`src/rtl/vga_timing_gen.sv`:
```
// Parametrised VGA raster timing generator.
// Free-running x/y raster counters with hold, undelayed position strobes,
// a line-prefetch request for the line-buffer fetch logic, and polarity-
// configurable sync/blank outputs delayed to match the downstream pixel pipe.
module vga_timing_gen #(
  parameter int H_ACTIVE = 640,
  parameter int H_FP     = 16,
  parameter int H_SYNC   = 96,
  parameter int H_BP     = 48,
  parameter int V_ACTIVE = 480,
  parameter int V_FP     = 10,
  parameter int V_SYNC   = 2,
  parameter int V_BP     = 33,
  parameter bit HS_POL   = 1'b0,
  parameter bit VS_POL   = 1'b0,
  parameter int PIPE_DLY = 2,
  parameter int CW       = 10
) (
  input  logic          vga_clk,
  input  logic          reset,
  input  logic          enable,
  output logic [CW-1:0] x_pos,
  output logic [CW-1:0] y_pos,
  output logic          active,
  output logic          line_end,
  output logic          frame_end,
  output logic          line_req,
  output logic [CW-1:0] req_line,
  output logic [7:0]    frame_count,
  output logic          vga_hs,
  output logic          vga_vs,
  output logic          vga_blank
);

  localparam int H_TOTAL = H_ACTIVE + H_FP + H_SYNC + H_BP;
  localparam int V_TOTAL = V_ACTIVE + V_FP + V_SYNC + V_BP;

  localparam logic [CW-1:0] H_LAST   = CW'(H_TOTAL - 1);
  localparam logic [CW-1:0] V_LAST   = CW'(V_TOTAL - 1);
  localparam logic [CW-1:0] H_ACT    = CW'(H_ACTIVE);
  localparam logic [CW-1:0] V_ACT    = CW'(V_ACTIVE);
  localparam logic [CW-1:0] HS_START = CW'(H_ACTIVE + H_FP);
  localparam logic [CW-1:0] HS_END   = CW'(H_ACTIVE + H_FP + H_SYNC - 1);
  localparam logic [CW-1:0] VS_START = CW'(V_ACTIVE + V_FP);
  localparam logic [CW-1:0] VS_END   = CW'(V_ACTIVE + V_FP + V_SYNC - 1);

  logic          h_last;
  logic          v_last;
  logic [CW-1:0] next_line;
  logic          req_hit;
  logic          hs_lvl;
  logic          vs_lvl;
  logic          blank_lvl;

  // Stage 0 holds the registered decode; stages 1..PIPE_DLY model the pixel pipe.
  logic [PIPE_DLY:0] hs_pipe;
  logic [PIPE_DLY:0] vs_pipe;
  logic [PIPE_DLY:0] blank_pipe;

  assign h_last    = (x_pos == H_LAST);
  assign v_last    = (y_pos == V_LAST);
  assign active    = (x_pos < H_ACT) && (y_pos < V_ACT);
  assign line_end  = h_last && enable;
  assign frame_end = line_end && v_last;

  // Prefetch targets the line after the current one, wrapping at frame end,
  // and is only requested for visible lines.
  assign next_line = v_last ? '0 : y_pos + 1'b1;
  assign req_hit   = enable && (x_pos == H_ACT) && (next_line < V_ACT);

  // Sync levels already carry their polarity; VS is purely line-based.
  assign hs_lvl    = ((x_pos >= HS_START) && (x_pos <= HS_END)) ? HS_POL : ~HS_POL;
  assign vs_lvl    = ((y_pos >= VS_START) && (y_pos <= VS_END)) ? VS_POL : ~VS_POL;
  assign blank_lvl = active;

  // Raster counters: x wraps into a y step, y wraps at the last line; hold when disabled.
  always_ff @(posedge vga_clk or posedge reset) begin
    if (reset) begin
      x_pos <= '0;
      y_pos <= '0;
    end else if (enable) begin
      if (h_last) begin
        x_pos <= '0;
        y_pos <= v_last ? '0 : y_pos + 1'b1;
      end else begin
        x_pos <= x_pos + 1'b1;
      end
    end
  end

  // Completed-frame counter, wraps naturally at 8 bits.
  always_ff @(posedge vga_clk or posedge reset) begin
    if (reset) begin
      frame_count <= '0;
    end else if (frame_end) begin
      frame_count <= frame_count + 8'd1;
    end
  end

  // One-cycle prefetch pulse at start of hblank; req_line holds between pulses.
  always_ff @(posedge vga_clk or posedge reset) begin
    if (reset) begin
      line_req <= 1'b0;
      req_line <= '0;
    end else begin
      line_req <= req_hit;
      if (req_hit) begin
        req_line <= next_line;
      end
    end
  end

  generate
    if (PIPE_DLY == 0) begin : g_no_pipe
      // Registered decode only; runs regardless of enable.
      always_ff @(posedge vga_clk or posedge reset) begin
        if (reset) begin
          hs_pipe    <= ~HS_POL;
          vs_pipe    <= ~VS_POL;
          blank_pipe <= 1'b0;
        end else begin
          hs_pipe    <= hs_lvl;
          vs_pipe    <= vs_lvl;
          blank_pipe <= blank_lvl;
        end
      end
    end else begin : g_pipe
      // Registered decode followed by the delay line; runs regardless of enable.
      always_ff @(posedge vga_clk or posedge reset) begin
        if (reset) begin
          hs_pipe    <= {(PIPE_DLY+1){~HS_POL}};
          vs_pipe    <= {(PIPE_DLY+1){~VS_POL}};
          blank_pipe <= '0;
        end else begin
          hs_pipe    <= {hs_pipe[PIPE_DLY-1:0], hs_lvl};
          vs_pipe    <= {vs_pipe[PIPE_DLY-1:0], vs_lvl};
          blank_pipe <= {blank_pipe[PIPE_DLY-1:0], blank_lvl};
        end
      end
    end
  endgenerate

  assign vga_hs    = hs_pipe[PIPE_DLY];
  assign vga_vs    = vs_pipe[PIPE_DLY];
  assign vga_blank = blank_pipe[PIPE_DLY];

endmodule

```
`config.mk`:
```
export PLATFORM = ihp-sg13g2
export DESIGN_NAME = vga_timing_gen
export DESIGN_NICKNAME = d
export VERILOG_FILES = /design/src/rtl/vga_timing_gen.sv
export SDC_FILE = /design/constraint.sdc
export NUM_CORES = 1
export LEC_CHECK = 0
export CAP_MARGIN = 20
export CORE_MARGIN = 24
export CORE_UTILIZATION = 45
export DETAILED_ROUTE_END_ITERATION = 8
export DONT_BUFFER_PORTS = 1
export GPL_ROUTABILITY_DRIVEN = 0
export PLACE_DENSITY = 0.63
export SYNTH_ARGS = -nofsm -noshare
export SYNTH_HDL_FRONTEND = slang
export SYNTH_SLANG_ARGS = --single-unit
```
`constraint.sdc`:
```
create_clock -name vga_clk -period 3.8 [get_ports vga_clk]
set_clock_uncertainty 0.15 [all_clocks]
set_input_delay 0.19 -clock vga_clk [delete_from_list [all_inputs] [get_ports vga_clk]]
set_output_delay 0.19 -clock vga_clk [all_outputs]
set_load 0.02 [all_outputs]
```
==> results.md, run 1 <==
* Status: completed
* Antenna-violating nets left at 0
* Post-route cell area at 0.00421 mm2
* Area of the multi-input gates at 0.00155 mm2
* P_leak at 292 nW
* CTS tree: built
* Storage element area at 0.00235 mm2
* FMAX at 0.464 GHz
* Inst Count DP at 206
* Num rows at 24
* Residual DRC count at 0
* Fillers at 482
* Power consumption at 0.00102 W
* Seq/Total Area, Yosys at 0.581
* Max-fanout violation count at 0
* Worst-path clk slew at 50 ps
* Worst Hold Class: primary input to flop
* Final min period at 2160 ps
* Die X at 143 um
* Nets at 221
* PwrDens at 243 mW/mm2
* # IOs at 48
* Syn_area_per_cell at 20.4 um2
* FF-to-FF setup slack at 1640 ps
* Total negative slack at 0 ps
* Count of cell types in the netlist at 28
* CTS H-tree lvls at 3
* #FFs+latches synth at 48
* CP Launch Type: flop
* Main area contributors after synthesis: dfrbpq_1 58%, xnor2_1 8.3%, mux2_1 6.3%
* Mapped Area at 0.00405 mm2
* Arrival @ worst endpoint at 2120 ps
* Leading area contributor after synthesis: dfrbpq_1
* Antenna violations before repair at 0
* Final worst slack at 1640 ps
* Syn nets at 201
* Critical Path Sink Type: flop
* Pin count of the biggest net entering global routing at 9
* Reg2reg end: req_line[8]
* Routed WL at 7.02 mm
* Fraction of layout instances using a drive strength above 1 at 0.0463
* ANT cells at 0
* Vias in the first global route at 1481
* Critical setup path kind: flop to flop
* PortBufs at 0
* Slew @ Worst Pin at 693 ps
* Drt first pass iters at 4
* Post-DP HPWL at 5.59 mm
* Root Buffer: buf_4
* First-iteration detailed-routing DRC count at 70
* Fin cells at 216
* Final worst path period share at 0.568
* Clock tree sinks at 48
* Clk Latency, worst-skew pair at 230 ps
* First-pass GRT wire length at 10.5 mm
* Commonest cells post-synth: 48 x dfrbpq_1, 23 x xnor2_1, 14 x mux2_1
* Setup violators final at 0
* Reg2reg path depth at 5
* Tapcell count at 0
* Placed inst area at 0.00406 mm2
* Cells after Synth at 198
* Grt total ovfl at 0
* Place WS at 1670 ps
* Vias/cell at 6.69
* Most common cell in the netlist: dfrbpq_1
* Ys Warns at 1
* Full die area at 0.0204 mm2
* Max Cap Violations at 0
* Crit. Startpoint: y_pos[6]
* Layout area overhead at 3.99%
* CP Max Fanout at 8
* VDD IR-drop max at 2010 uV
* Worst EP required at 3760 ps
* RSZ-0062 raised after global routing: no
* Gr usage total at 0.0488
* CTS max path bufs at 2
* Total number of vias at 1446
* Starting Density at 0.472
* Number of buffers created by CTS at 9
* Area fraction of the dominant cell type after synthesis at 0.581
* Die height at 143 um
* Capture point of the critical path: req_line[8]
* Max Slew Vio Count at 0
* Hold Vio Cnt, Final at 0
* Post-synth top flop: dfrbpq_1
* Routed WL per cell at 32.5 um
* Critical R2R Launch: y_pos[6]
* Core Region at 0.00858 mm2
* Relative slew slack at 0.724
## layout by cell type (no fill, tap or decap)
| cell | n |
|---|---|
| nor2_1 | 12 |
| nand2b_1 | 4 |
| nand2_1 | 13 |
| xor2_1 | 8 |
| a21oi_1 | 6 |
| and2_1 | 7 |
| dfrbpq_1 | 48 |
| nand4_1 | 7 |
| nand3b_1 | 2 |
| or3_1 | 1 |
| nor4_1 | 5 |
| a221oi_1 | 1 |
| nor3_1 | 5 |
| buf_4 | 9 |
| nor2b_1 | 1 |
| or2_1 | 1 |
| buf_1 | 15 |
| nand3_1 | 11 |
| and4_1 | 3 |
| and3_1 | 2 |
| or4_1 | 4 |
| xnor2_1 | 23 |
| o21ai_1 | 4 |
| mux2_1 | 14 |
| inv_2 | 1 |
| dlygate4sd3_1 | 1 |
| inv_1 | 8 |
## cells by family after synthesis
family | share of synthesized area
and+or+nand+nor | 0.183
DFF | 0.581
xor gates and xnor gates | 0.111
buffers and inverters | 0.0359
muxes | 0.0628
AOI/OAI and AO/OA | 0.0260
## how the worst min path moves through the flow
| stage | startpoint | to | slack, ps | depth (start not counted) |
|---|---|---|---|---|
| floorplan | blank_pipe[0] | blank_pipe[1] | 30 | 0 |
| global placement | blank_pipe[0] | blank_pipe[1] | 30 | 0 |
| detailed placement | vs_pipe[1] | vs_pipe[2] | 30 | 0 |
| CTS | enable | line_req | 30 | 3 |
| global route | enable | line_req | 30 | 3 |
| finish | enable | line_req | 30 | 3 |
## final cells by class
type / instances / area share
clock buffer: 9 / 0.0310
sequential: 48 / 0.559
timing repair buffer: 16 / 0.0298
inverter: 9 / 0.0121
multi-input combinational: 134 / 0.368
## power by group
group | switching [W] | internal, W
logic | 0.0000285 | 0.0000283
registers | 0.0000554 | 0.000723
clock network | 0.000100 | 0.0000869
## per-layer routing
layer	part of all wire	routed length, um	global-route usage	vias up
Metal5	0	0	0	-
Metal4	0.021	148	0.00184	0
Metal3	0.42	2930	0.0725	27
Metal2	0.56	3950	0.127	666
Metal1	-	-	-	753
## sequential cells by signal (all words and copies together) (netlist names)
name         cells
line_req         1
y_pos           10
req_line        10
x_pos           10
frame_count      8
blank_pipe       3
hs_pipe          3
vs_pipe          3
## metrics by stage
| step | utilization | hold slack (ps) |
|---|---|---|
| after detailed placement | 0.473 | 34.2 |
| after CTS | 0.490 | 28.5 |
| final | 0.490 | 25.3 |
| after floorplan | - | 33.6 |
| after global routing | 0.490 | 29.0 |
| after global placement | 0.473 | 34.0 |
## critical path: stages (launching register included)
cell	delay [ps]
dfrbpq_1	340
nand4_1	300
or3_1	240
xnor2_1	120
a221oi_1	600
mux2_1	280
## what timing repair did
item / 4_1_cts / 5_1_grt
hold buffers: 1 / 0
setup buffers: 0 / 0
endpoints found under the hold margin: 4 / 0
endpoints found under the setup margin: 0 / 0
gates resized for setup: 0 / 0
Power figures use the tool's default switching activity.
==> run 2, diff against run 1 <==
--- a/config.mk
+++ b/config.mk
@@ -11,7 +11,7 @@
 export DETAILED_ROUTE_END_ITERATION = 8
 export DONT_BUFFER_PORTS = 1
 export GPL_ROUTABILITY_DRIVEN = 0
-export PLACE_DENSITY = 0.63
+export PLACE_DENSITY = 0.66
 export SYNTH_ARGS = -nofsm -noshare
 export SYNTH_HDL_FRONTEND = slang
 export SYNTH_SLANG_ARGS = --single-unit
==> constraint.sdc (replaced) <==
create_clock -name vga_clk -period 1.9 [get_ports vga_clk]
set_clock_uncertainty 0.15 [all_clocks]
set_input_delay 0.095 -clock vga_clk [delete_from_list [all_inputs] [get_ports vga_clk]]
set_output_delay 0.095 -clock vga_clk [all_outputs]
set_load 0.02 [all_outputs]
==> run 2 against run 1 <==
Against the previous run: clock power is 110% higher; flip-flop and latch count is the same; hold slack gained 21 ps; power rose by 100%; via count grew 3.9%; sequential share of layout area fell by 1.5 points; wire length grew 3.6%; core utilization rose by 1.4 points; global-route usage is 0.33 points higher; cell count grew 6.9%; combinational power is 130% higher; critical endpoint is now frame_count[6]; largest power group unchanged.
==> results.md, run 2 (same netlist as run 1, synthesis figures left out) <==
* Status: completed
* Vias/cell at 6.50
* Worst Hold Class: flop to flop
* Critical-path cell list: buf_1 > nor4_1 > nor2b_1 > buf_1 > nand4_1 > xnor2_1
* Drt first pass iters at 4
* Worst hold path depth at 0
* Largest registers: req_line: 10 flops, x_pos: 10 flops, y_pos: 10 flops
* VDD IR-drop max at 2830 uV
* Hold Vio Cnt, Final at 0
* FMAX at 0.598 GHz
* Routed WL per cell at 31.5 um
* Max Slew Vio Count at 0
* Arrival @ worst endpoint at 1630 ps
* Fillers at 483
* Worst-path clk slew at 50 ps
* Fraction of layout instances using a drive strength above 1 at 0.0476
* Critical setup path kind: flop to flop
* Residual DRC count at 0
* Nets at 236
* CTS tree: built
* Root Buffer: buf_4
* Full die area at 0.0204 mm2
* Most common cell after layout, fill and taps aside: dfrbpq_1
* Core Region at 0.00858 mm2
* CP Launch Type: flop
* Antenna-violating nets left at 0
* # IOs at 48
* First-pass GRT wire length at 11.3 mm
* Fin util at 0.504
* ANT cells at 0
* Die X at 143 um
* Layout area overhead at 6.95%
* Max Cap Violations at 0
* Routed WL at 7.27 mm
* CP Max Fanout at 8
* Most frequent cells in the layout: 48 x dfrbpq_1, 28 x buf_1, 23 x xnor2_1
* Reg2reg path depth at 6
* Top Family by Delay on Critical Path: simple AND/OR/NAND/NOR gates
* Gr usage total at 0.0521
* Max-fanout violation count at 0
* PortBufs at 0
* Num rows at 24
* CTS H-tree lvls at 3
* Slowest CP cell: nor2b_1
* P_leak at 284 nW
* RSZ-0062 raised after global routing: no
* Vias in the first global route at 1603
* Clk Latency, worst-skew pair at 230 ps
* Grt total ovfl at 0
* Final min period at 1670 ps
* Setup violators final at 0
* PwrDens at 475 mW/mm2
* Gates resized, CTS repair at 0
* Top cell by count, worst path: buf_1
* CTS max path bufs at 2
* Die height at 143 um
* First-iteration detailed-routing DRC count at 58
* Starting Density at 0.472
* Worst EP required at 1860 ps
* Slew @ Worst Pin at 281 ps
* Antenna violations before repair at 0
* Critical Path Sink Type: flop
* Total negative slack at 0 ps
* Clock tree sinks at 48
* Relative slew slack at 0.888
* Final worst path period share at 0.880
* Total number of vias at 1502
* Number of buffers created by CTS at 9
* Buffers & Inverters on Critical Path at 2
* Pin count of the biggest net entering global routing at 9
* Crit-path max cell delay at 290 ps
* Post-DP HPWL at 5.78 mm
* Area of the multi-input gates at 0.00155 mm2
* Tapcell count at 0
* Storage element area at 0.00235 mm2
* CP Depth at 6
[run 2: changes by cell type in the layout (fill, tap and decap cells not counted)]
cell,delta
buf_2,+1
dlygate4sd3_1,+1
buf_1,+13
[run 2: area by class of cell]
class	count	area share
inverters	9	0.0117
clock buffers	9	0.0302
repair buffers	31	0.0566
flip-flops and latches	48	0.543
multi-input cells	134	0.358
[run 2: path summary, 6_finish.rpt]
check	startpoint	endpoint	slack [ps]
worst min register to register	blank_pipe[0]	blank_pipe[1]	50
worst max register to register	y_pos[6]	frame_count[6]	230
min in group asynchronous	reset	y_pos[9]	370
worst max-delay path	y_pos[6]	frame_count[6]	230
max in group asynchronous	reset	blank_pipe[2]	760
worst min-delay path	blank_pipe[0]	blank_pipe[1]	50
[run 2: per-layer routing]
| layer | global-route usage | up-vias | routed length (um) |
|---|---|---|---|
| Metal1 | - | 792 | - |
| Metal2 | 0.130 | 699 | 3830 |
| Metal3 | 0.0822 | 11 | 3310 |
| Metal4 | 0.00184 | 0 | 132 |
| Metal5 | 0 | - | 0 |
[run 2: per-stage QoR]
step	total power (W)	setup slack, ps	hold slack (ps)	cells	instance area (um2)
2_1_floorplan	0.00164	324	23.6	198	4050
6_report	0.00206	227	46.2	231	4330
3_3_place_gp	0.00169	280	29.0	220	4160
5_1_grt	0.00213	102	48.9	231	4330
4_1_cts	0.00208	215	46.9	231	4330
3_5_place_dp	0.00169	230	29.9	220	4160
[run 2: power by group]
group | switching, W | internal [W]
clock network | 0.000210 | 0.000174
registers | 0.0000961 | 0.00144
logic | 0.0000710 | 0.0000611
[run 2: what timing repair did]
action / in CTS / in global routing
setup buffers: 0 / 0
hold endpoints to repair: 9 / 0
hold buffers: 2 / 0
==> run 3, diff against run 2 <==
--- a/config.mk
+++ b/config.mk
@@ -5,13 +5,13 @@
 export SDC_FILE = /design/constraint.sdc
 export NUM_CORES = 1
 export LEC_CHECK = 0
+export BUFFER_PORTS_ARGS = -buffer_cell sg13g2_buf_2
 export CAP_MARGIN = 20
 export CORE_MARGIN = 24
 export CORE_UTILIZATION = 45
 export DETAILED_ROUTE_END_ITERATION = 8
-export DONT_BUFFER_PORTS = 1
 export GPL_ROUTABILITY_DRIVEN = 0
-export PLACE_DENSITY = 0.66
+export PLACE_DENSITY = 0.72
 export SYNTH_ARGS = -nofsm -noshare
 export SYNTH_HDL_FRONTEND = slang
 export SYNTH_SLANG_ARGS = --single-unit
==> run 3 against run 2 <==
Against the previous run: cell area increased by 8.1%; worst setup slack improved by 0.93 ps; first-iteration DRC count increased by 130%; clock power decreased by 2%; power increased by 1.4%; hold slack got worse by 42 ps; die area unchanged; global-route usage decreased by 0.38 points; largest power group unchanged; fmax about the same; flip-flop and latch count unchanged; clock-buffer cell count unchanged.
==> results.md, run 3 (same netlist as run 1, synthesis figures left out) <==
* PwrDens at 446 mW/mm2
* Switching Power at 0.000375 W
* Setup violators final at 0
* Routed WL at 6.91 mm
* Status: completed
* Num rows at 24
* Fraction of layout instances using a drive strength above 1 at 0.212
* Arrival @ worst endpoint at 1430 ps
* ANT cells at 0
* Post-DP HPWL at 5.48 mm
* Number of buffers created by CTS at 9
* Most common cell after layout, fill and taps aside: dfrbpq_1
* Final worst path period share at 0.880
* Gates resized, CTS repair at 0
* Combinational power share at 0.097
* Vias in the first global route at 1669
* Root Buffer: buf_4
* Critical Path Sink Type: output pin
* Top cell by count, worst path: buf_2
* Storage element area at 0.00235 mm2
* Pin count of the biggest net entering global routing at 9
* Total negative slack at 0 ps
* Drt first pass iters at 4
* CTS H-tree lvls at 3
* P_leak at 268 nW
* Total number of vias at 1604
* Place WS at 258 ps
* Antenna-violating nets left at 0
* Fillers at 457
* Grt total ovfl at 0
* Clock tree sinks at 48
* Final min period at 1670 ps
* Max Slew Vio Count at 0
* Most frequent cells in the layout: 48 x dfrbpq_1, 47 x buf_2, 23 x xnor2_1
* Core Region at 0.00858 mm2
* Hold Vio Cnt, Final at 0
* Starting Density at 0.472
* Buffers & Inverters on Critical Path at 5
* Critical-path cell list: dlygate4sd3_1 > buf_2 > and4_1 > and3_1 > nand2_1 > inv_2 > buf_1 > buf_2
* FMAX at 0.598 GHz
* Gr usage total at 0.0483
* Nets at 274
* Worst-path clk slew at 40 ps
* Switching portion of total power at 0.180
* Worst EP required at 1650 ps
* Largest registers: req_line: 10 flops, x_pos: 10 flops, y_pos: 10 flops
* RSZ-0062 raised after global routing: no
* CTS tree: built
* CP Max Fanout at 8
* Full die area at 0.0204 mm2
* Final worst slack at 228 ps
* Int Pwr at 0.00171 W
* Worst Hold Class: primary input to asynchronous set/reset pin
* # IOs at 48
* Flop pwr share at 0.723
* Die X at 143 um
* VDD IR-drop max at 3800 uV
* Max-fanout violation count at 0
* Critical setup path kind: primary input to output pin
* Fin util at 0.545
* Max Cap Violations at 0
* PortBufs at 47
* Crit-path max cell delay at 340 ps
* Vias/cell at 5.96
* Antenna violations before repair at 0
* Die height at 143 um
* Layout area overhead at 15.6%
* Clock power share at 0.180
* Slew @ Worst Pin at 251 ps
* Relative slew slack at 0.900
* Tapcell count at 0
* Slowest CP cell: dlygate4sd3_1
* CP Launch Type: primary input
* Residual DRC count at 0
* First-iteration detailed-routing DRC count at 134
* Clk Latency, worst-skew pair at 230 ps
* Area of the multi-input gates at 0.00155 mm2
* Top Family by Delay on Critical Path: buffers and inverters
* Routed WL per cell at 25.7 um
* First-pass GRT wire length at 10.8 mm
* CTS max path bufs at 2
## run 3: changes by cell type in the layout (fill, tap and decap cells not counted)
cell           before  now
buf_2               1   47
buf_1              28   21
dlygate4sd3_1       2    1
## run 3: what timing repair did
action	4_1_cts	5_1_grt
endpoints found under the hold margin	4	0
hold buffers	1	0
setup buffers	0	0
## run 3: final timing paths
kind	start	to	slack, ps	depth (start not counted)
setup / recovery	enable	line_end	230	8
hold / removal	reset	req_line[6]	5	2
setup reg to reg	y_pos[6]	req_line[4]	240	6
hold reg to reg	blank_pipe[1]	blank_pipe[2]	50	0
max in group asynchronous	reset	frame_count[4]	1080	4
min in group vga_clk	blank_pipe[1]	blank_pipe[2]	50	0
## run 3: final cells by class
class                   count  area share
inverters                   9      0.0109
clock buffers               9      0.0279
flip-flops and latches     48       0.503
repair buffers             69       0.127
multi-input cells         134       0.331
## run 3: power by group through the flow
stage | logic, W | registers (W) | clock network (W)
after floorplan | 0.0000907 | 0.00155 | 0
after global placement | 0.000203 | 0.00152 | 0
after detailed placement | 0.000206 | 0.00153 | 0
after CTS | 0.000208 | 0.00151 | 0.000386
after global routing | 0.000224 | 0.00151 | 0.000418
final | 0.000203 | 0.00151 | 0.000376
## run 3: routing by layer
layer	global-route usage	wire, um	share of wire	vias up
Metal1	-	-	-	862
Metal4	0.000920	131	0.019	0
Metal5	0	0	0	-
Metal3	0.0766	3150	0.46	25
Metal2	0.121	3620	0.52	717
## run 3: per-stage QoR
| step | total power [W] | hold slack, ps | instances | area, um2 |
|---|---|---|---|---|
| global placement | 0.00173 | 34.2 | 259 | 4530 |
| finish | 0.00209 | 4.67 | 269 | 4680 |
| floorplan | 0.00164 | 23.6 | 198 | 4050 |
| global route | 0.00216 | 6.18 | 269 | 4680 |
| detailed placement | 0.00173 | 34.2 | 259 | 4530 |
| CTS | 0.00210 | 9.34 | 269 | 4680 |
